==> src/rtl/ddr3_request_queue_if.sv <==
// Client request/response and controller command bus of ddr3_request_queue.
// slave: the queue itself; master: client plus controller side.
interface ddr3_request_queue_if #(
  parameter int unsigned ADDR_WIDTH = 26,
  parameter int unsigned DATA_WIDTH = 16
);
  // Client request channel
  logic                  req_valid;
  logic                  req_ready;
  logic                  req_we;
  logic [ADDR_WIDTH-1:0] req_addr;
  logic [DATA_WIDTH-1:0] req_wdata;

  // Client response channel
  logic                  rsp_valid;
  logic [DATA_WIDTH-1:0] rsp_data;
  logic                  rsp_timeout;

  // Controller command/data side
  logic [ADDR_WIDTH-1:0] addr;
  logic                  rd;
  logic                  wr;
  logic                  refresh;
  logic [DATA_WIDTH-1:0] din;
  logic [DATA_WIDTH-1:0] dout;
  logic                  data_ready;
  logic                  busy;

  logic [3:0]            refresh_backlog;

  modport slave (
    input  req_valid, req_we, req_addr, req_wdata, dout, data_ready, busy,
    output req_ready, rsp_valid, rsp_data, rsp_timeout,
           addr, rd, wr, refresh, din, refresh_backlog
  );

  modport master (
    output req_valid, req_we, req_addr, req_wdata, dout, data_ready, busy,
    input  req_ready, rsp_valid, rsp_data, rsp_timeout,
           addr, rd, wr, refresh, din, refresh_backlog
  );
endinterface

==> src/rtl/ddr3_request_queue.sv <==
// Request FIFO, one-at-a-time command issuer and refresh scheduler in front of ddr3_controller.
// Optional command/timeout statistics counters are built when DDR3_REQQ_STATS_EN is defined.
module ddr3_request_queue #(
  parameter int unsigned ADDR_WIDTH     = 26,
  parameter int unsigned DATA_WIDTH     = 16,
  parameter int unsigned DEPTH_LOG2     = 3,
  parameter int unsigned REFRESH_CYCLES = 780,
  parameter int unsigned ISSUE_HOLD     = 2,
  parameter int unsigned RD_TIMEOUT     = 64
) (
  input  logic                pclk,
  input  logic                reset,
  ddr3_request_queue_if.slave bus
`ifdef DDR3_REQQ_STATS_EN
  ,
  output logic [15:0]         stat_reads,
  output logic [15:0]         stat_writes,
  output logic [15:0]         stat_refreshes,
  output logic [15:0]         stat_timeouts
`endif
);

  localparam int unsigned DEPTH  = 1 << DEPTH_LOG2;
  localparam int unsigned PTR_W  = DEPTH_LOG2 + 1;
  localparam int unsigned REF_W  = $clog2(REFRESH_CYCLES + 1);
  localparam int unsigned TMO_W  = $clog2(RD_TIMEOUT + 1);
  localparam int unsigned HOLD_W = $clog2(ISSUE_HOLD + 1);
  localparam int unsigned BLOG_W = 4;
  localparam logic [BLOG_W-1:0] BLOG_MAX = BLOG_W'(8);

  typedef struct packed {
    logic                  we;
    logic [ADDR_WIDTH-1:0] addr;
    logic [DATA_WIDTH-1:0] wdata;
  } entry_t;

  typedef enum logic [1:0] {
    IDLE,
    HOLD,
    RD_WAIT
  } state_e;

  // ---------------------------------------------------------------- FIFO
  entry_t             mem_q [DEPTH];
  logic [PTR_W-1:0]   wr_ptr_q, wr_ptr_d;
  logic [PTR_W-1:0]   rd_ptr_q, rd_ptr_d;
  logic               req_ready_q;
  logic               full_d;
  logic               push;
  logic               pop;
  logic               empty;
  entry_t             head;
  entry_t             push_entry;

  assign push       = bus.req_valid && req_ready_q;
  assign empty      = (wr_ptr_q == rd_ptr_q);
  assign head       = mem_q[rd_ptr_q[DEPTH_LOG2-1:0]];
  assign push_entry = '{we: bus.req_we, addr: bus.req_addr, wdata: bus.req_wdata};
  assign wr_ptr_d   = wr_ptr_q + PTR_W'(push);
  assign rd_ptr_d   = rd_ptr_q + PTR_W'(pop);
  assign full_d     = (wr_ptr_d[DEPTH_LOG2-1:0] == rd_ptr_d[DEPTH_LOG2-1:0]) &&
                      (wr_ptr_d[DEPTH_LOG2] != rd_ptr_d[DEPTH_LOG2]);

  always_ff @(posedge pclk) begin
    if (push) begin
      mem_q[wr_ptr_q[DEPTH_LOG2-1:0]] <= push_entry;
    end
  end

  // req_ready is kept as a register that tracks the post-update fill level
  always_ff @(posedge pclk or posedge reset) begin
    if (reset) begin
      wr_ptr_q    <= '0;
      rd_ptr_q    <= '0;
      req_ready_q <= 1'b1;
    end else begin
      wr_ptr_q    <= wr_ptr_d;
      rd_ptr_q    <= rd_ptr_d;
      req_ready_q <= !full_d;
    end
  end

  // ------------------------------------------------------ refresh timer
  logic [REF_W-1:0]  ref_cnt_q, ref_cnt_d;
  logic [BLOG_W-1:0] backlog_q, backlog_d;
  logic              ref_tick;
  logic              ref_issue;

  assign ref_tick  = (ref_cnt_q == REF_W'(REFRESH_CYCLES - 1));
  assign ref_cnt_d = ref_tick ? '0 : ref_cnt_q + REF_W'(1);

  // A tick and an issue in the same cycle cancel out
  always_comb begin
    backlog_d = backlog_q;
    if (ref_tick && !ref_issue) begin
      if (backlog_q != BLOG_MAX) begin
        backlog_d = backlog_q + BLOG_W'(1);
      end
    end else if (!ref_tick && ref_issue) begin
      backlog_d = backlog_q - BLOG_W'(1);
    end
  end

  always_ff @(posedge pclk or posedge reset) begin
    if (reset) begin
      ref_cnt_q <= '0;
      backlog_q <= '0;
    end else begin
      ref_cnt_q <= ref_cnt_d;
      backlog_q <= backlog_d;
    end
  end

  // --------------------------------------------------------- issue FSM
  state_e                state_q, state_d;
  logic [HOLD_W-1:0]     hold_cnt_q, hold_cnt_d;
  logic [TMO_W-1:0]      tmo_cnt_q, tmo_cnt_d;
  logic [ADDR_WIDTH-1:0] addr_q, addr_d;
  logic [DATA_WIDTH-1:0] din_q, din_d;
  logic [DATA_WIDTH-1:0] rsp_data_q, rsp_data_d;
  logic                  rd_q, rd_d;
  logic                  wr_q, wr_d;
  logic                  refresh_q, refresh_d;
  logic                  rsp_valid_q, rsp_valid_d;
  logic                  rsp_timeout_q, rsp_timeout_d;

  always_ff @(posedge pclk or posedge reset) begin
    if (reset) begin
      state_q       <= IDLE;
      hold_cnt_q    <= '0;
      tmo_cnt_q     <= '0;
      addr_q        <= '0;
      din_q         <= '0;
      rsp_data_q    <= '0;
      rd_q          <= 1'b0;
      wr_q          <= 1'b0;
      refresh_q     <= 1'b0;
      rsp_valid_q   <= 1'b0;
      rsp_timeout_q <= 1'b0;
    end else begin
      state_q       <= state_d;
      hold_cnt_q    <= hold_cnt_d;
      tmo_cnt_q     <= tmo_cnt_d;
      addr_q        <= addr_d;
      din_q         <= din_d;
      rsp_data_q    <= rsp_data_d;
      rd_q          <= rd_d;
      wr_q          <= wr_d;
      refresh_q     <= refresh_d;
      rsp_valid_q   <= rsp_valid_d;
      rsp_timeout_q <= rsp_timeout_d;
    end
  end

  // Refresh wins over queued requests; only one command is ever outstanding
  always_comb begin
    state_d       = state_q;
    hold_cnt_d    = hold_cnt_q;
    tmo_cnt_d     = tmo_cnt_q;
    addr_d        = addr_q;
    din_d         = din_q;
    rsp_data_d    = rsp_data_q;
    rd_d          = 1'b0;
    wr_d          = 1'b0;
    refresh_d     = 1'b0;
    rsp_valid_d   = 1'b0;
    rsp_timeout_d = 1'b0;
    pop           = 1'b0;
    ref_issue     = 1'b0;

    unique case (state_q)
      IDLE: begin
        if (!bus.busy) begin
          if (backlog_q != '0) begin
            ref_issue  = 1'b1;
            refresh_d  = 1'b1;
            state_d    = HOLD;
            hold_cnt_d = HOLD_W'(ISSUE_HOLD - 1);
          end else if (!empty) begin
            pop    = 1'b1;
            addr_d = head.addr;
            din_d  = head.wdata;
            if (head.we) begin
              wr_d       = 1'b1;
              state_d    = HOLD;
              hold_cnt_d = HOLD_W'(ISSUE_HOLD - 1);
            end else begin
              rd_d      = 1'b1;
              state_d   = RD_WAIT;
              tmo_cnt_d = '0;
            end
          end
        end
      end

      HOLD: begin
        if (hold_cnt_q == '0) begin
          state_d = IDLE;
        end else begin
          hold_cnt_d = hold_cnt_q - HOLD_W'(1);
        end
      end

      RD_WAIT: begin
        if (bus.data_ready) begin
          rsp_data_d  = bus.dout;
          rsp_valid_d = 1'b1;
          state_d     = HOLD;
          hold_cnt_d  = HOLD_W'(ISSUE_HOLD - 1);
        end else if (tmo_cnt_q == TMO_W'(RD_TIMEOUT - 1)) begin
          rsp_timeout_d = 1'b1;
          state_d       = HOLD;
          hold_cnt_d    = HOLD_W'(ISSUE_HOLD - 1);
        end else begin
          tmo_cnt_d = tmo_cnt_q + TMO_W'(1);
        end
      end

      default: begin
        state_d = IDLE;
      end
    endcase
  end

  assign bus.req_ready       = req_ready_q;
  assign bus.rsp_valid       = rsp_valid_q;
  assign bus.rsp_data        = rsp_data_q;
  assign bus.rsp_timeout     = rsp_timeout_q;
  assign bus.addr            = addr_q;
  assign bus.din             = din_q;
  assign bus.rd              = rd_q;
  assign bus.wr              = wr_q;
  assign bus.refresh         = refresh_q;
  assign bus.refresh_backlog = backlog_q;

`ifdef DDR3_REQQ_STATS_EN
  // Saturating event counters, stepped by the same decisions that raise the pulses
  localparam logic [15:0] STAT_MAX = 16'hFFFF;

  logic [15:0] stat_reads_q;
  logic [15:0] stat_writes_q;
  logic [15:0] stat_refreshes_q;
  logic [15:0] stat_timeouts_q;

  always_ff @(posedge pclk or posedge reset) begin
    if (reset) begin
      stat_reads_q     <= '0;
      stat_writes_q    <= '0;
      stat_refreshes_q <= '0;
      stat_timeouts_q  <= '0;
    end else begin
      if (rd_d && (stat_reads_q != STAT_MAX)) begin
        stat_reads_q <= stat_reads_q + 16'd1;
      end
      if (wr_d && (stat_writes_q != STAT_MAX)) begin
        stat_writes_q <= stat_writes_q + 16'd1;
      end
      if (refresh_d && (stat_refreshes_q != STAT_MAX)) begin
        stat_refreshes_q <= stat_refreshes_q + 16'd1;
      end
      if (rsp_timeout_d && (stat_timeouts_q != STAT_MAX)) begin
        stat_timeouts_q <= stat_timeouts_q + 16'd1;
      end
    end
  end

  assign stat_reads     = stat_reads_q;
  assign stat_writes    = stat_writes_q;
  assign stat_refreshes = stat_refreshes_q;
  assign stat_timeouts  = stat_timeouts_q;
`endif

endmodule

==> src/flat_wrapper.sv <==
// flat-port wrapper written by rule: the top's interface ports become plain ports
module ddr3_request_queue_flat 
#(
  parameter int unsigned ADDR_WIDTH     = 26,
  parameter int unsigned DATA_WIDTH     = 16,
  parameter int unsigned DEPTH_LOG2     = 3,
  parameter int unsigned REFRESH_CYCLES = 780,
  parameter int unsigned ISSUE_HOLD     = 2,
  parameter int unsigned RD_TIMEOUT     = 64
)
  (pclk, reset, bus_req_valid, bus_req_we, bus_req_addr, bus_req_wdata, bus_dout, bus_data_ready, bus_busy, bus_req_ready, bus_rsp_valid, bus_rsp_data, bus_rsp_timeout, bus_addr, bus_rd, bus_wr, bus_refresh, bus_din, bus_refresh_backlog);
  ddr3_request_queue_if #(.ADDR_WIDTH(ADDR_WIDTH), .DATA_WIDTH(DATA_WIDTH)) bus_i ();
  input  logic pclk;
  input  logic reset;
  input wire logic [$bits(bus_i.req_valid)-1:0] bus_req_valid;
  input wire logic [$bits(bus_i.req_we)-1:0] bus_req_we;
  input wire logic [$bits(bus_i.req_addr)-1:0] bus_req_addr;
  input wire logic [$bits(bus_i.req_wdata)-1:0] bus_req_wdata;
  input wire logic [$bits(bus_i.dout)-1:0] bus_dout;
  input wire logic [$bits(bus_i.data_ready)-1:0] bus_data_ready;
  input wire logic [$bits(bus_i.busy)-1:0] bus_busy;
  output wire logic [$bits(bus_i.req_ready)-1:0] bus_req_ready;
  output wire logic [$bits(bus_i.rsp_valid)-1:0] bus_rsp_valid;
  output wire logic [$bits(bus_i.rsp_data)-1:0] bus_rsp_data;
  output wire logic [$bits(bus_i.rsp_timeout)-1:0] bus_rsp_timeout;
  output wire logic [$bits(bus_i.addr)-1:0] bus_addr;
  output wire logic [$bits(bus_i.rd)-1:0] bus_rd;
  output wire logic [$bits(bus_i.wr)-1:0] bus_wr;
  output wire logic [$bits(bus_i.refresh)-1:0] bus_refresh;
  output wire logic [$bits(bus_i.din)-1:0] bus_din;
  output wire logic [$bits(bus_i.refresh_backlog)-1:0] bus_refresh_backlog;
  assign bus_i.req_valid = bus_req_valid;
  assign bus_i.req_we = bus_req_we;
  assign bus_i.req_addr = bus_req_addr;
  assign bus_i.req_wdata = bus_req_wdata;
  assign bus_i.dout = bus_dout;
  assign bus_i.data_ready = bus_data_ready;
  assign bus_i.busy = bus_busy;
  assign bus_req_ready = bus_i.req_ready;
  assign bus_rsp_valid = bus_i.rsp_valid;
  assign bus_rsp_data = bus_i.rsp_data;
  assign bus_rsp_timeout = bus_i.rsp_timeout;
  assign bus_addr = bus_i.addr;
  assign bus_rd = bus_i.rd;
  assign bus_wr = bus_i.wr;
  assign bus_refresh = bus_i.refresh;
  assign bus_din = bus_i.din;
  assign bus_refresh_backlog = bus_i.refresh_backlog;
  ddr3_request_queue #(.ADDR_WIDTH(ADDR_WIDTH), .DATA_WIDTH(DATA_WIDTH), .DEPTH_LOG2(DEPTH_LOG2), .REFRESH_CYCLES(REFRESH_CYCLES), .ISSUE_HOLD(ISSUE_HOLD), .RD_TIMEOUT(RD_TIMEOUT)) u_core (.pclk(pclk), .reset(reset), .bus(bus_i));
endmodule
==> config.mk <==
export PLATFORM = asap7
export DESIGN_NAME = ddr3_request_queue_flat
export DESIGN_NICKNAME = d
export VERILOG_FILES = /design/src/rtl/ddr3_request_queue_if.sv /design/src/rtl/ddr3_request_queue.sv /design/src/flat_wrapper.sv
export SDC_FILE = /design/constraint.sdc
export NUM_CORES = 1
export LEC_CHECK = 0
export BUFFER_PORTS_ARGS = -buffer_cell BUFx2_ASAP7_75t_R
export CAP_MARGIN = 20
export CORE_UTILIZATION = 49
export CORNER = BC
export DETAILED_ROUTE_END_ITERATION = 7
export GPL_TIMING_DRIVEN = 0
export PLACE_DENSITY = 0.69
export SLEW_MARGIN = 20
export SYNTH_ARGS = -nofsm -noshare
export SYNTH_HDL_FRONTEND = slang
export SYNTH_SLANG_ARGS = --single-unit
==> constraint.sdc <==
# times in ps, capacitances in fF
create_clock -name pclk -period 360 [get_ports pclk]
set_input_delay 0 -clock pclk [delete_from_list [all_inputs] [get_ports pclk]]
set_output_delay 0 -clock pclk [all_outputs]
set_load 0.5 [all_outputs]
==> key figures, run 1 <==
Outcome
  – Status: finished with violations
  – Failing checks: negative hold slack

Timing
  – Final worst clock skew: between 10 and 15 ps
  – Clock period minus final worst setup slack: 248 ps
  – Fin. Hold Viols: 0
  – Slew @ Worst Pin: 105 ps
  – Timing-limited maximum frequency: around 4 GHz
  – Hold WS: -0.000680 ps
  – Max-slew headroom: 67.2%
  – Setup repair after global routing missed its margin: false
  – Share of the clock period used by the worst path after layout: 68.8%
  – Max Slew Vio Count: 0
  – Final WS setup: 112 ps
  – Aggregate negative setup slack: 0 ps
  – Setup-violating endpoint count in the final report: 0

Worst setup path
  – Largest fanout on the critical path: 10
  – Worst setup EP type: flop
  – Signal arrival time at the worst endpoint: 313 ps
  – CP Data Required Time: 425 ps
  – Kind of start point of the critical path: flop
  – Setup Crit Path Kind: reg2reg

Yosys
  – Synthesized-area fraction occupied by and/or/nand/nor cells: between 20% and 30%
  – Number of synthesized register bits: about 440
  – Post-Syn Area per Cell: between 0.1 and 0.15 um2
  – Warning count from the yosys run: 1
  – Main combinational cell family by area after synthesis: simple AND/OR/NAND/NOR gates
  – Synthesized instance count: between 2k and 2.5k
  – Largest cells by area after synthesis: DFFHQNx1 34%, DFFASRHQNx1 13%, AO21x1 12%
  – Syn Std Cell Area: 292 um2
  – Top-area cell type share of the netlist area: 34.4%
  – Fraction of the mapped netlist area in compound gates: 20.4%
  – Synthesized-area fraction occupied by adder cells: 0.0700%
  – Post-synth top area cell: DFFHQNx1
  – Xor-xnor portion of the synthesized cell area: 1.34%
  – Fraction of the yosys area taken by sequential cells: 47.0%
  – Synth cell types: 44

Route
  – Vias after detailed routing: between 20k and 25k
  – Vias per cell: 7.25
  – Final antenna-violating net count: 0
  – Drt drc: 0
  – Routed length on M4: 685 um
  – Length of routed M3 wiring: around 3700 um
  – Iteration count of the initial detailed-routing pass: 4
  – Wl on M2: 2790 um
  – WL final: 7270 um
  – Iter 0 DRT Violations: about 400
  – Routed len/inst: between 2 and 2.5 um

Layout
  – Commonest non-fill, non-tap cells in the layout: 618 x BUFx2, 397 x AO21x1, 352 x NOR2x1, 344 x DFFHQNx1, 261 x INVx1
  – Layout Cells excl Fill: 3063
  – Number of nets in the layout: 2930
  – Antenna Cells: 0
  – Fin area: 348 um2
  – Fraction of layout instances using a drive strength above 1: about a third
  – Most frequent standard cell in the layout excluding fill and tap cells: BUFx2
  – Fraction of the core area covered by cells at the end of the flow: 58.7%
  – Area growth syn-to-layout: 19.3%

Clock network
  – Worst-skew pair later-pin latency: 75 ps
  – Max H-tree Level: 1
  – CTS sink cnt: 441
  – CTS Root Buffer Type: BUFx8
  – Clock slew at reported path FFs: about 21 ps
  – Clock buffers created by TritonCTS: 24
  – TritonCTS clock tree: done
  – Post-CTS resize count: 0
  – Number of buffers on the longest clock path: 3
  – Post-CTS setup buffer count: 0

Power
  – Total power of the final layout: 10.0 mW
  – Worst-case vdd ir drop: ~8.8 mV
  – Power per standard cell area: 28800 nW/um2
  – Leakage power figure: 205 nW
  – Clock share of power: 14.4%
  – Comb pwr share: 45.2%
  – Power dissipated by switching net loads: 3.42 mW
  – Fraction of power consumed by sequential logic: 40.4%
  – Total internal power: 6.60 mW
  – Net switching fraction of the power: 34.1%

Floorplanning
  – CORE AREA: 592 um2
  – Effective utilization at floorplan: 49.3%
  – Area of the die: 696 um2
  – Rows: 90
  – DIE WIDTH: 26.4 um
  – I/O pin cnt: between 100 and 150
  – Die span in y: 26.4 um

GRT
  – Pin count of the biggest net entering global routing: 43
  – Number of global-route vias before repair: 20.3k
  – Overall fraction of global-route tracks in use: about 12%
  – GRT overflow: 0
  – Wire length of the first global-routing pass: 11000 um

Place
  – Post-detailed-placement half-perimeter wirelength: 4860 um
  – Dpl cells: 2661
  – Weighted congestion at the end of routability-driven global placement: between 0.5 and 0.6
  – Worst slack after detailed placement: ~120 ps
  – Count of port buffers added during placement: about 130
  – Area post-placement: 311 um2

Flow run
  – MaxCap Viol Count: 0

Min path
  – Worst Hold Class: in2reg
-- state kept, by name (all words and copies together) (netlist names) --
| register | cells |
|---|---|
| u_core.bus.rd | 1 |
| u_core.bus.addr | 26 |
| u_core.bus.wr | 1 |
| u_core.bus.rsp_valid | 1 |
| u_core.bus.req_ready | 1 |
| u_core.bus.rsp_data | 16 |
| u_core.mem_q | 344 |
| u_core.tmo_cnt_q | 7 |
| u_core.wr_ptr_q | 4 |
| u_core.bus.din | 16 |
| u_core.bus.refresh | 1 |
| u_core.ref_cnt_q | 10 |
| u_core.state_q | 2 |
| u_core.rd_ptr_q | 4 |
| u_core.bus.refresh_backlog | 4 |
| u_core.hold_cnt_q | 2 |
| u_core.bus.rsp_timeout | 1 |
-- path summary, 6_finish.rpt --
kind,from,end,slack (ps),cells past startpoint
setup / recovery,u_core.wr_ptr_q[2],u_core.mem_q[4][34],112,7
hold / removal,bus_req_valid,u_core.wr_ptr_q[0],-0.0007,6
setup reg to reg,u_core.wr_ptr_q[2],u_core.mem_q[4][34],112,7
hold reg to reg,u_core.hold_cnt_q[1],u_core.hold_cnt_q[1],37,1
max in group asynchronous,reset,u_core.bus.addr[10],230,10
min in group asynchronous,reset,u_core.bus.din[6],9,8
-- cell families after synthesis --
group	count (synthesis)
simple gates	749
compound gates	609
flops	441
buf+inv	427
xor+xnor	24
fa+ha+maj	1
other cells	1
-- synthesized netlist by cell type (all sizes together) --
cell type	n
OA222	1
OAI22	2
NAND2	182
AO221	3
FA	1
DFFHQN	344
NAND3	5
OA31	1
NOR2	353
AND4	6
AO32	1
OR3	96
OAI21	2
AND5	1
DFFASRHQN	97
OA211	171
OA21	25
TIEHI	1
OR2	26
NOR3	1
XOR2	7
OR4	9
INV	265
BUF	162
AO21	399
AND2	16
XNOR2	17
AOI211	2
AOI21	2
AND3	54
-- layout make-up --
| class | count | area (um2) |
|---|---|---|
| Clock inverter | 9 | 0.700 |
| Timing Repair Buffer | 491 | 36.3 |
| Fill cell | 3095 | 244 |
| Inverter | 265 | 11.7 |
| Tie cell | 97 | 4.24 |
| Multi-Input combinational cell | 1383 | 130 |
| Sequential cell | 441 | 137 |
| Clock buffer | 35 | 9.68 |
| Tap cell | 180 | 5.25 |
| Buffer | 162 | 12.7 |
-- routing by layer --
layer,share of wire [%],up-vias,GRT usage (%)
M7,0,-,0
M1,-,8450,-
M2,38,12320,29.4
M5,1.7,0,1.40
M4,9.4,119,2.14
M6,0,0,0
M3,50,1315,26.7
-- worst max-delay path: stages (launching register included) --
cell,delay [ps]
DFFASRHQNx1,60
INVx1,28
AND4x1,26
BUFx2,19
BUFx2,30
BUFx2,34
AO21x1,18
BUFx2,13
-- power by group through the flow --
stage / combinational [mW] / sequential, mW / clock [mW]
final: 4.53 / 4.05 / 1.44
after global routing: 4.72 / 4.10 / 1.50
after CTS: 4.49 / 4.05 / 1.45
after detailed placement: 4.24 / 4.11 / 0
after global placement: 4.20 / 4.10 / 0
after floorplan: 3.62 / 4.06 / 0
-- repair_timing --
item,CTS,global route
hold buffers,358,0
endpoints found under the setup margin,0,0
endpoints found under the hold margin,450,0
Power figures use the tool's default switching activity.
==> inputs of run 2 (changes only) <==
--- a/config.mk
+++ b/config.mk
@@ -5,13 +5,14 @@
 export SDC_FILE = /design/constraint.sdc
 export NUM_CORES = 1
 export LEC_CHECK = 0
+export ABC_AREA = 1
 export BUFFER_PORTS_ARGS = -buffer_cell BUFx2_ASAP7_75t_R
 export CAP_MARGIN = 20
 export CORE_UTILIZATION = 49
 export CORNER = BC
 export DETAILED_ROUTE_END_ITERATION = 7
 export GPL_TIMING_DRIVEN = 0
-export PLACE_DENSITY = 0.69
+export PLACE_DENSITY = 0.72
 export SLEW_MARGIN = 20
 export SYNTH_ARGS = -nofsm -noshare
 export SYNTH_HDL_FRONTEND = slang
==> constraint.sdc (replaced) <==
# times in ps, capacitances in fF
create_clock -name pclk -period 224 [get_ports pclk]
set_input_delay 0 -clock pclk [delete_from_list [all_inputs] [get_ports pclk]]
set_output_delay 0 -clock pclk [all_outputs]
set_load 0.5 [all_outputs]
==> run 2 against run 1 <==
The run ends with negative setup slack unresolved. Critical endpoint is now u_core.bus.addr[25]. Largest power group unchanged. Register-to-register slack got worse by 120 ps. Global-route usage decreased by 0.24 points. Non-clock buffer count decreased by 9. First-iteration DRC count decreased by 3.8%. Fmax increased by 5.6%. Critical path depth increased by 1. Cell count decreased by 4.3%. Via count decreased by 1.2%. Hold slack improved by 0.91 ps. Sequential cell count unchanged.
==> key figures, run 2 <==
GRT
  – Overall fraction of global-route tracks in use: 12.1% (-0.24 points)
  – Number of global-route vias before repair: 19.9k (-2.1%)
  – GRT overflow: 0 (unchanged)
  – Wire length of the first global-routing pass: 10600 um (-3.7%)
  – Pin count of the biggest net entering global routing: 43 (unchanged)

Clock network
  – CTS Root Buffer Type: BUFx8
  – Clock buffers created by TritonCTS: 23 (-4.2%)
  – Max H-tree Level: 1 (unchanged)
  – CTS sink cnt: 441 (unchanged)
  – Worst-skew pair later-pin latency: 75 ps (about the same)
  – TritonCTS clock tree: done
  – Number of buffers on the longest clock path: 3 (unchanged)
  – Clock slew at reported path FFs: 17 ps (-3 ps)

Worst setup path
  – Kind of start point of the critical path: flop
  – Capturing point of the worst reg2reg path: u_core.bus.addr[25]
  – Cell-by-cell listing of the critical path: BUFx3 > BUFx3 > BUFx4f > AO21x1 > AO21x1 > AO21x1 > AO21x1 > OAI21x1
  – Critical path launch point: u_core.rd_ptr_q[0]
  – Worst path bufs/invs: 3 (-2)
  – Cell family with most CP delay: compound AO/OA/AOI/OAI gates
  – Depth of the worst register-to-register path: 8 (+1)
  – Signal arrival time at the worst endpoint: 290 ps (-23 ps)
  – Crit path largest cell delay: 51 ps (-9 ps)
  – Largest fanout on the critical path: 10 (unchanged)
  – Worst path most repeated cell: AO21x1
  – Worst setup EP type: flop
  – Startpoint of the worst register-to-register path: u_core.rd_ptr_q[0]
  – Library cell contributing the largest single delay on the critical path: DFFASRHQNx1
  – CP Data Required Time: 280 ps (-145 ps)
  – Setup Crit Path Kind: reg2reg
  – Register-to-register path setup slack: -10 ps (-123 ps)

Yosys
  – Synth cell types: 35 (-20%)
  – Leading cell type by number of instances after synthesis: AO21x1
  – Largest cells by area after synthesis: DFFHQNx1 35%, AO21x1 20%, DFFASRHQNx1 13%
  – Syn Std Cell Area: 286 um2 (-1.8%)
  – Asr flop ratio synth: 22.0% (unchanged)
  – Synthesized-area fraction occupied by and/or/nand/nor cells: 15.5% (-7.3 points)
  – Post-synth top cells: 661 x AO21x1, 344 x DFFHQNx1, 212 x NOR2x1
  – Synthesized-area fraction occupied by adder cells: 0.0713% (+0.0013 points)
  – Post-Syn Area per Cell: 0.135 um2 (+4.0%)
  – Fraction of the mapped netlist area in compound gates: 29.6% (+9.1 points)
  – Top_reg_cell synth: DFFHQNx1
  – Synthesized instance count: 2127 (-5.6%)
  – Post-synth top area cell: DFFHQNx1
  – Xor-xnor portion of the synthesized cell area: 1.25% (-0.082 points)
  – Number of synthesized register bits: 441 (unchanged)
  – Warning count from the yosys run: 1 (unchanged)
  – Main combinational cell family by area after synthesis: compound AO/OA/AOI/OAI gates
  – Top-area cell type share of the netlist area: 35.0% (+0.63 points)
  – Fraction of the yosys area taken by sequential cells: 47.9% (+0.86 points)

Place
  – Area post-placement: 306 um2 (-1.7%)
  – Dpl cells: 2533 (-4.8%)
  – Worst slack after detailed placement: -19.3 ps (-136 ps)
  – Count of port buffers added during placement: 130 (-0.76%)
  – Weighted congestion at the end of routability-driven global placement: 0.586 (+0.79%)
  – Post-detailed-placement half-perimeter wirelength: 4710 um (-3.0%)

Timing
  – Final worst clock skew: 10.9 ps (+0.852 ps)
  – Fin. Hold Viols: 0 (unchanged)
  – Setup repair after global routing missed its margin: true
  – Setup-violating endpoint count in the final report: 18 (+18)
  – Share of the clock period used by the worst path after layout: 105% (+36 points)
  – Max Slew Vio Count: 0 (unchanged)
  – Hold WS: 0.912 ps (+0.913 ps)
  – Timing-limited maximum frequency: 4.27 GHz (+5.6%)
  – Max-slew headroom: 68.5% (+1.3 points)
  – Clock period minus final worst setup slack: 234 ps (-13.1 ps)
  – Final WS setup: -10.5 ps (-123 ps)
  – Slew @ Worst Pin: 101 ps (-4.27 ps)

Route
  – Iter 0 DRT Violations: 383 (-3.8%)
  – Vias after detailed routing: 21.9k (-1.2%)
  – WL final: 7020 um (-3.4%)
  – Routed len/inst: 2.40 um (+0.91%)
  – Vias per cell: 7.49 (+3.3%)
  – Drt drc: 0 (unchanged)
  – Iteration count of the initial detailed-routing pass: 5 (+1)
  – Final antenna-violating net count: 0 (unchanged)

Min path
  – Min-Delay Endpoint: u_core.wr_ptr_q[0]
  – Number of cells traversed by the worst hold path: 7 (+1)
  – Hold Crit Start: bus_req_valid
  – Worst Hold Class: in2reg

Layout
  – Most frequent standard cell in the layout excluding fill and tap cells: AO21x1
  – Area growth syn-to-layout: 20.1%
  – Commonest non-fill, non-tap cells in the layout: 659 x AO21x1, 571 x BUFx2, 344 x DFFHQNx1, 212 x NOR2x1, 200 x NAND2x1
  – Antenna Cells: 0 (unchanged)
  – Fin area: 344 um2 (-1.1%)
  – Layout Cells excl Fill: 2931 (-4.3%)
  – Fraction of the core area covered by cells at the end of the flow: 59.3% (+0.51 points)
  – Fraction of layout instances using a drive strength above 1: 33.5% (-0.33 points)
  – Flip-flop count of the largest register, all copies and words added: 344 (unchanged)
  – Number of nets in the layout: 2802 (-4.4%)

Floorplanning
  – Rows: 89 (-1.1%)
  – DIE WIDTH: 26.2 um (-0.83%)
  – I/O pin cnt: 132 (unchanged)
  – CORE AREA: 580 um2 (-2.0%)
  – Die span in y: 26.2 um (-0.83%)
  – Area of the die: 685 um2 (-1.7%)
  – Effective utilization at floorplan: 49.4% (+0.094 points)

Power
  – Leakage power figure: 194 nW (-5.4%)
  – Power per standard cell area: 47200 nW/um2 (+64%)
  – Worst-case vdd ir drop: 13.0 mV (+47%)

Outcome
  – Failing checks: negative setup slack
  – Status: finished with violations

Flow run
  – MaxCap Viol Count: 0 (unchanged)
[run 2: cell types whose count changed in the layout (fill, tap and decap cells not counted), moves of 47 or more]
cell / delta
AO21x1: +262
OA211x2: -171
INVx1: -160
OA21x2: +150
NOR2x1: -140
OR3x1: -93
OAI21x1: +55
BUFx2: -47
[run 2: layer usage]
metal | global-route usage, % | vias up | wire, um
M1 | - | 8206 | -
M7 | 0 | - | 0
M3 | 25.9 | 1459 | 3510
M4 | 1.97 | 143 | 709
M2 | 29.1 | 12131 | 2650
M5 | 1.76 | 2 | 154
M6 | 0 | 0 | 0
[run 2: what timing repair did]
item | 4_1_cts | 5_1_grt
cloned | 0 | 3
pin swaps | 8 | 28
hold buffers | 319 | 1
endpoints found under the setup margin | 151 | 142
setup buffers | 15 | 22
gates resized for setup | 21 | 43
endpoints found under the hold margin | 458 | 4
[run 2: kinds of logic (layout without fill, tap and decap cells)]
| group | after synthesis | in the layout |
|---|---|---|
| and+or+nand+nor | 484 | 484 |
| AOI/OAI and AO/OA | 912 | 912 |
| DFF | 441 | 441 |
| adders and majority gates | 1 | 1 |
| xor gates and xnor gates | 22 | 22 |
| buffers and inverters | 266 | 796 |
| other | 1 | 97 |
[run 2: layout make-up]
type	count	area [um2]
Fill cell	2989	236
Timing Repair Buffer	492	37.4
Clock inverter	9	0.977
Buffer	152	12.2
Clock buffer	32	8.25
Inverter	111	5.04
Tie cell	97	4.24
Sequential cell	441	137
Multi-Input combinational cell	1419	133
Tap cell	178	5.19
[run 2: power by group]
group | leakage [nW] | internal, mW | switching (mW) | total, mW
Sequential | 61.9 | 5.46 | 1.01 | 6.47
Clock | 8.67 | 1.05 | 1.06 | 2.10
Combinational | 124 | 4.12 | 3.55 | 7.67
Total | 194 | 10.6 | 5.62 | 16.2
[run 2: per-stage QoR]
step	setup TNS, ps	total power, mW
floorplan	0	12.5
global placement	-557	13.6
detailed placement	-690	13.7
CTS	-3.47	16.0
global route	-138	16.7
finish	-71.2	16.2
[run 2: how the worst max path moves through the flow]
stage | depth (start not counted) | end | slack, ps
4_1_cts | 8 | u_core.bus.addr[25] | -2
6_report | 8 | u_core.bus.addr[25] | -10
3_3_place_gp | 8 | u_core.bus.addr[25] | -20
3_5_place_dp | 8 | u_core.bus.addr[25] | -19
2_1_floorplan | 9 | u_core.bus.refresh_backlog[2] | 0.9
5_1_grt | 8 | u_core.bus.addr[25] | -10
[run 2: worst register-to-register path, stage delays in order, from the launching register on]
cell         delay, ps
DFFASRHQNx1         51
BUFx3               26
BUFx3               27
BUFx4f              30
AO21x1              23
AO21x1              17
AO21x1              15
AO21x1              21
OAI21x1              9
==> inputs of run 3 (changes only) <==
--- a/config.mk
+++ b/config.mk
@@ -8,6 +8,7 @@
 export ABC_AREA = 1
 export BUFFER_PORTS_ARGS = -buffer_cell BUFx2_ASAP7_75t_R
 export CAP_MARGIN = 20
+export CORE_ASPECT_RATIO = 1.1
 export CORE_UTILIZATION = 49
 export CORNER = BC
 export DETAILED_ROUTE_END_ITERATION = 7
==> run 3 against run 2 <==
The flow still finishes with violations (negative setup slack). Sequential share of layout area is essentially flat. Sequential cell count unchanged. First-iteration DRC count is 5.7% lower. Die area barely moved. Core utilization increased by 0.32 points. Combinational power decreased by 0.5%. Via count down 1.3%. Total power increased by 0.20%. Largest cell class unchanged.
==> key figures, run 3 (same netlist as run 2, synthesis figures left out) <==
Worst setup path
  – Setup Crit Path Kind: reg2reg
  – Capturing point of the worst reg2reg path: u_core.bus.addr[14]
  – Depth of the worst register-to-register path: 8 (unchanged)
  – Startpoint of the worst register-to-register path: u_core.rd_ptr_q[0]
  – Signal arrival time at the worst endpoint: 281 ps (-9 ps)
  – Largest fanout on the critical path: 10 (unchanged)
  – Register-to-register path setup slack: -2 ps (+9 ps)
  – Worst setup EP type: flop
  – CP Data Required Time: 279 ps (about the same)
  – Kind of start point of the critical path: flop

Place
  – Weighted congestion at the end of routability-driven global placement: 0.589 (+0.49%)
  – Post-detailed-placement half-perimeter wirelength: 4750 um (+0.80%)
  – Worst slack after detailed placement: -20.8 ps (-1.50 ps)
  – Area post-placement: 306 um2 (about the same)
  – Count of port buffers added during placement: 130 (unchanged)

Timing
  – Fin. Hold Viols: 0 (unchanged)
  – Timing-limited maximum frequency: 4.43 GHz (+3.9%)
  – Final worst clock skew: 7.69 ps (-3.18 ps)
  – Clock period minus final worst setup slack: 226 ps (-8.73 ps)
  – Share of the clock period used by the worst path after layout: 101% (-3.9 points)
  – Setup repair after global routing missed its margin: true
  – Slew @ Worst Pin: 95.1 ps (-5.77 ps)
  – Final WS setup: -1.72 ps (+8.73 ps)
  – Max Slew Vio Count: 0 (unchanged)
  – Setup-violating endpoint count in the final report: 5 (-13)
  – Max-slew headroom: 70.3% (+1.8 points)

Route
  – WL final: 6960 um (-0.85%)
  – Routed len/inst: 2.37 um (-1.1%)
  – Vias per cell: 7.37 (-1.6%)
  – Vias after detailed routing: 21.6k (-1.3%)
  – Iteration count of the initial detailed-routing pass: 4 (-1)
  – Drt drc: 0 (unchanged)
  – Final antenna-violating net count: 0 (unchanged)
  – Iter 0 DRT Violations: 361 (-5.7%)

Floorplanning
  – Area of the die: 685 um2 (about the same)
  – Effective utilization at floorplan: 49.6% (+0.21 points)
  – Die span in y: 27.4 um (+4.5%)
  – DIE WIDTH: 25.0 um (-4.3%)
  – I/O pin cnt: 132 (unchanged)
  – Rows: 93 (+4.5%)
  – CORE AREA: 578 um2 (-0.41%)

Clock network
  – Worst-skew pair later-pin latency: 73 ps (-2 ps)
  – Max H-tree Level: 1 (unchanged)
  – TritonCTS clock tree: done
  – CTS sink cnt: 441 (unchanged)
  – Number of buffers on the longest clock path: 3 (unchanged)
  – Clock buffers created by TritonCTS: 23 (unchanged)
  – Clock slew at reported path FFs: 15 ps (-2 ps)
  – CTS Root Buffer Type: BUFx8

Power
  – Power per standard cell area: 47300 nW/um2 (about the same)
  – Worst-case vdd ir drop: 12.9 mV (-0.53%)
  – Leakage power figure: 194 nW (+0.11%)

GRT
  – Number of global-route vias before repair: 19.8k (-0.24%)
  – Wire length of the first global-routing pass: 10600 um (-0.68%)
  – Overall fraction of global-route tracks in use: 12.1% (about the same)
  – Pin count of the biggest net entering global routing: 47 (+9.3%)
  – GRT overflow: 0 (unchanged)

Min path
  – Worst Hold Class: in2reg
  – Number of cells traversed by the worst hold path: 7 (unchanged)
  – Min-Delay Endpoint: u_core.wr_ptr_q[0]
  – Hold Crit Start: bus_req_valid

Layout
  – Area growth syn-to-layout: 20.2%
  – Fraction of layout instances using a drive strength above 1: 33.4% (about the same)
  – Most frequent standard cell in the layout excluding fill and tap cells: AO21x1
  – Antenna Cells: 0 (unchanged)
  – Fraction of the core area covered by cells at the end of the flow: 59.6% (+0.32 points)
  – Fin area: 344 um2 (+0.12%)
  – Flip-flop count of the largest register, all copies and words added: 344 (unchanged)
  – Number of nets in the layout: 2801 (-0.036%)
  – Commonest non-fill, non-tap cells in the layout: 657 x AO21x1, 565 x BUFx2, 344 x DFFHQNx1, 208 x NOR2x1, 203 x NAND2x1

Flow run
  – MaxCap Viol Count: 0 (unchanged)

Outcome
  – Status: finished with violations
  – Failing checks: negative setup slack
[run 3: cell count changes in the layout (fill, tap and decap cells not counted), moves of 3 or more]
cell	before	now
BUFx2	571	565
INVx3	6	11
NOR2x2	4	8
INVx2	8	4
NAND2x2	9	6
BUFx12	1	4
BUFx3	56	60
NOR2x1	212	208
NAND2x1	200	203
[run 3: through the flow]
step	std cells	hold WS, ps	TNS [ps]	power (mW)
2_1_floorplan	2223	3.58	0	12.5
3_3_place_gp	2539	23.5	-825	13.6
3_5_place_dp	2541	11.4	-1193	13.7
4_1_cts	2923	1.17	-4.30	16.1
5_1_grt	2938	3.31	-22.4	16.7
6_report	2938	3.63	-4.68	16.3
[run 3: repair_timing]
item / 4_1_cts / 5_1_grt
endpoints found under the hold margin: 461 / 0
cloned: 0 / 2
setup buffers: 22 / 13
hold buffers: 319 / 0
pin swaps: 8 / 27
resized for setup: 15 / 59
endpoints found under the setup margin: 191 / 151
[run 3: area by class of cell]
class	instances	area [um2]
Fill cell	2931	234
Sequential cell	441	137
Multi-Input combinational cell	1419	133
Timing Repair Buffer	488	36.8
Buffer	155	12.6
Clock buffer	31	8.63
Tap cell	186	5.42
Inverter	111	5.07
Tie cell	97	4.24
Clock inverter	10	1.02
[run 3: how the worst max path moves through the flow]
stage / endpoint / from / cells past startpoint / slack [ps]
after global placement: u_core.bus.addr[25] / u_core.rd_ptr_q[0] / 8 / -20
after CTS: u_core.bus.addr[25] / u_core.rd_ptr_q[0] / 8 / -2
after detailed placement: u_core.bus.addr[25] / u_core.rd_ptr_q[0] / 8 / -21
after floorplan: u_core.bus.refresh_backlog[2] / u_core.state_q[0] / 9 / 0.9
final: u_core.bus.addr[14] / u_core.rd_ptr_q[0] / 8 / -2
after global routing: u_core.bus.req_ready / u_core.rd_ptr_q[1] / 11 / -5
[run 3: worst max-delay path, stage by stage, from the launching register on]
cell and delay, ps:
DFFASRHQNx1 54, XOR2x2 34, INVx2 7, NAND2x2 11, OAI21x1 19, BUFx6f 20
BUFx2 25, AO21x1 25, OAI21x1 7
[run 3: power breakdown]
part	leakage (nW)	total, mW	internal, mW	switching [mW]
Sequential	61.9	6.46	5.46	1.00
Clock	9.22	2.18	1.12	1.06
Combinational	123	7.63	4.10	3.54
[run 3: routing by layer]
| metal | wire, um | part of all wire (%) | vias to the layer above | track usage (%) |
|---|---|---|---|---|
| M1 | - | - | 8204 | - |
| M2 | 2540 | 37 | 11930 | 28.1 |
| M3 | 3540 | 51 | 1348 | 26.2 |
| M4 | 703 | 10 | 162 | 2.04 |
| M5 | 175 | 2.5 | 2 | 2.22 |
| M6 | 0 | 0 | 0 | 0 |
| M7 | 0 | 0 | - | 0 |
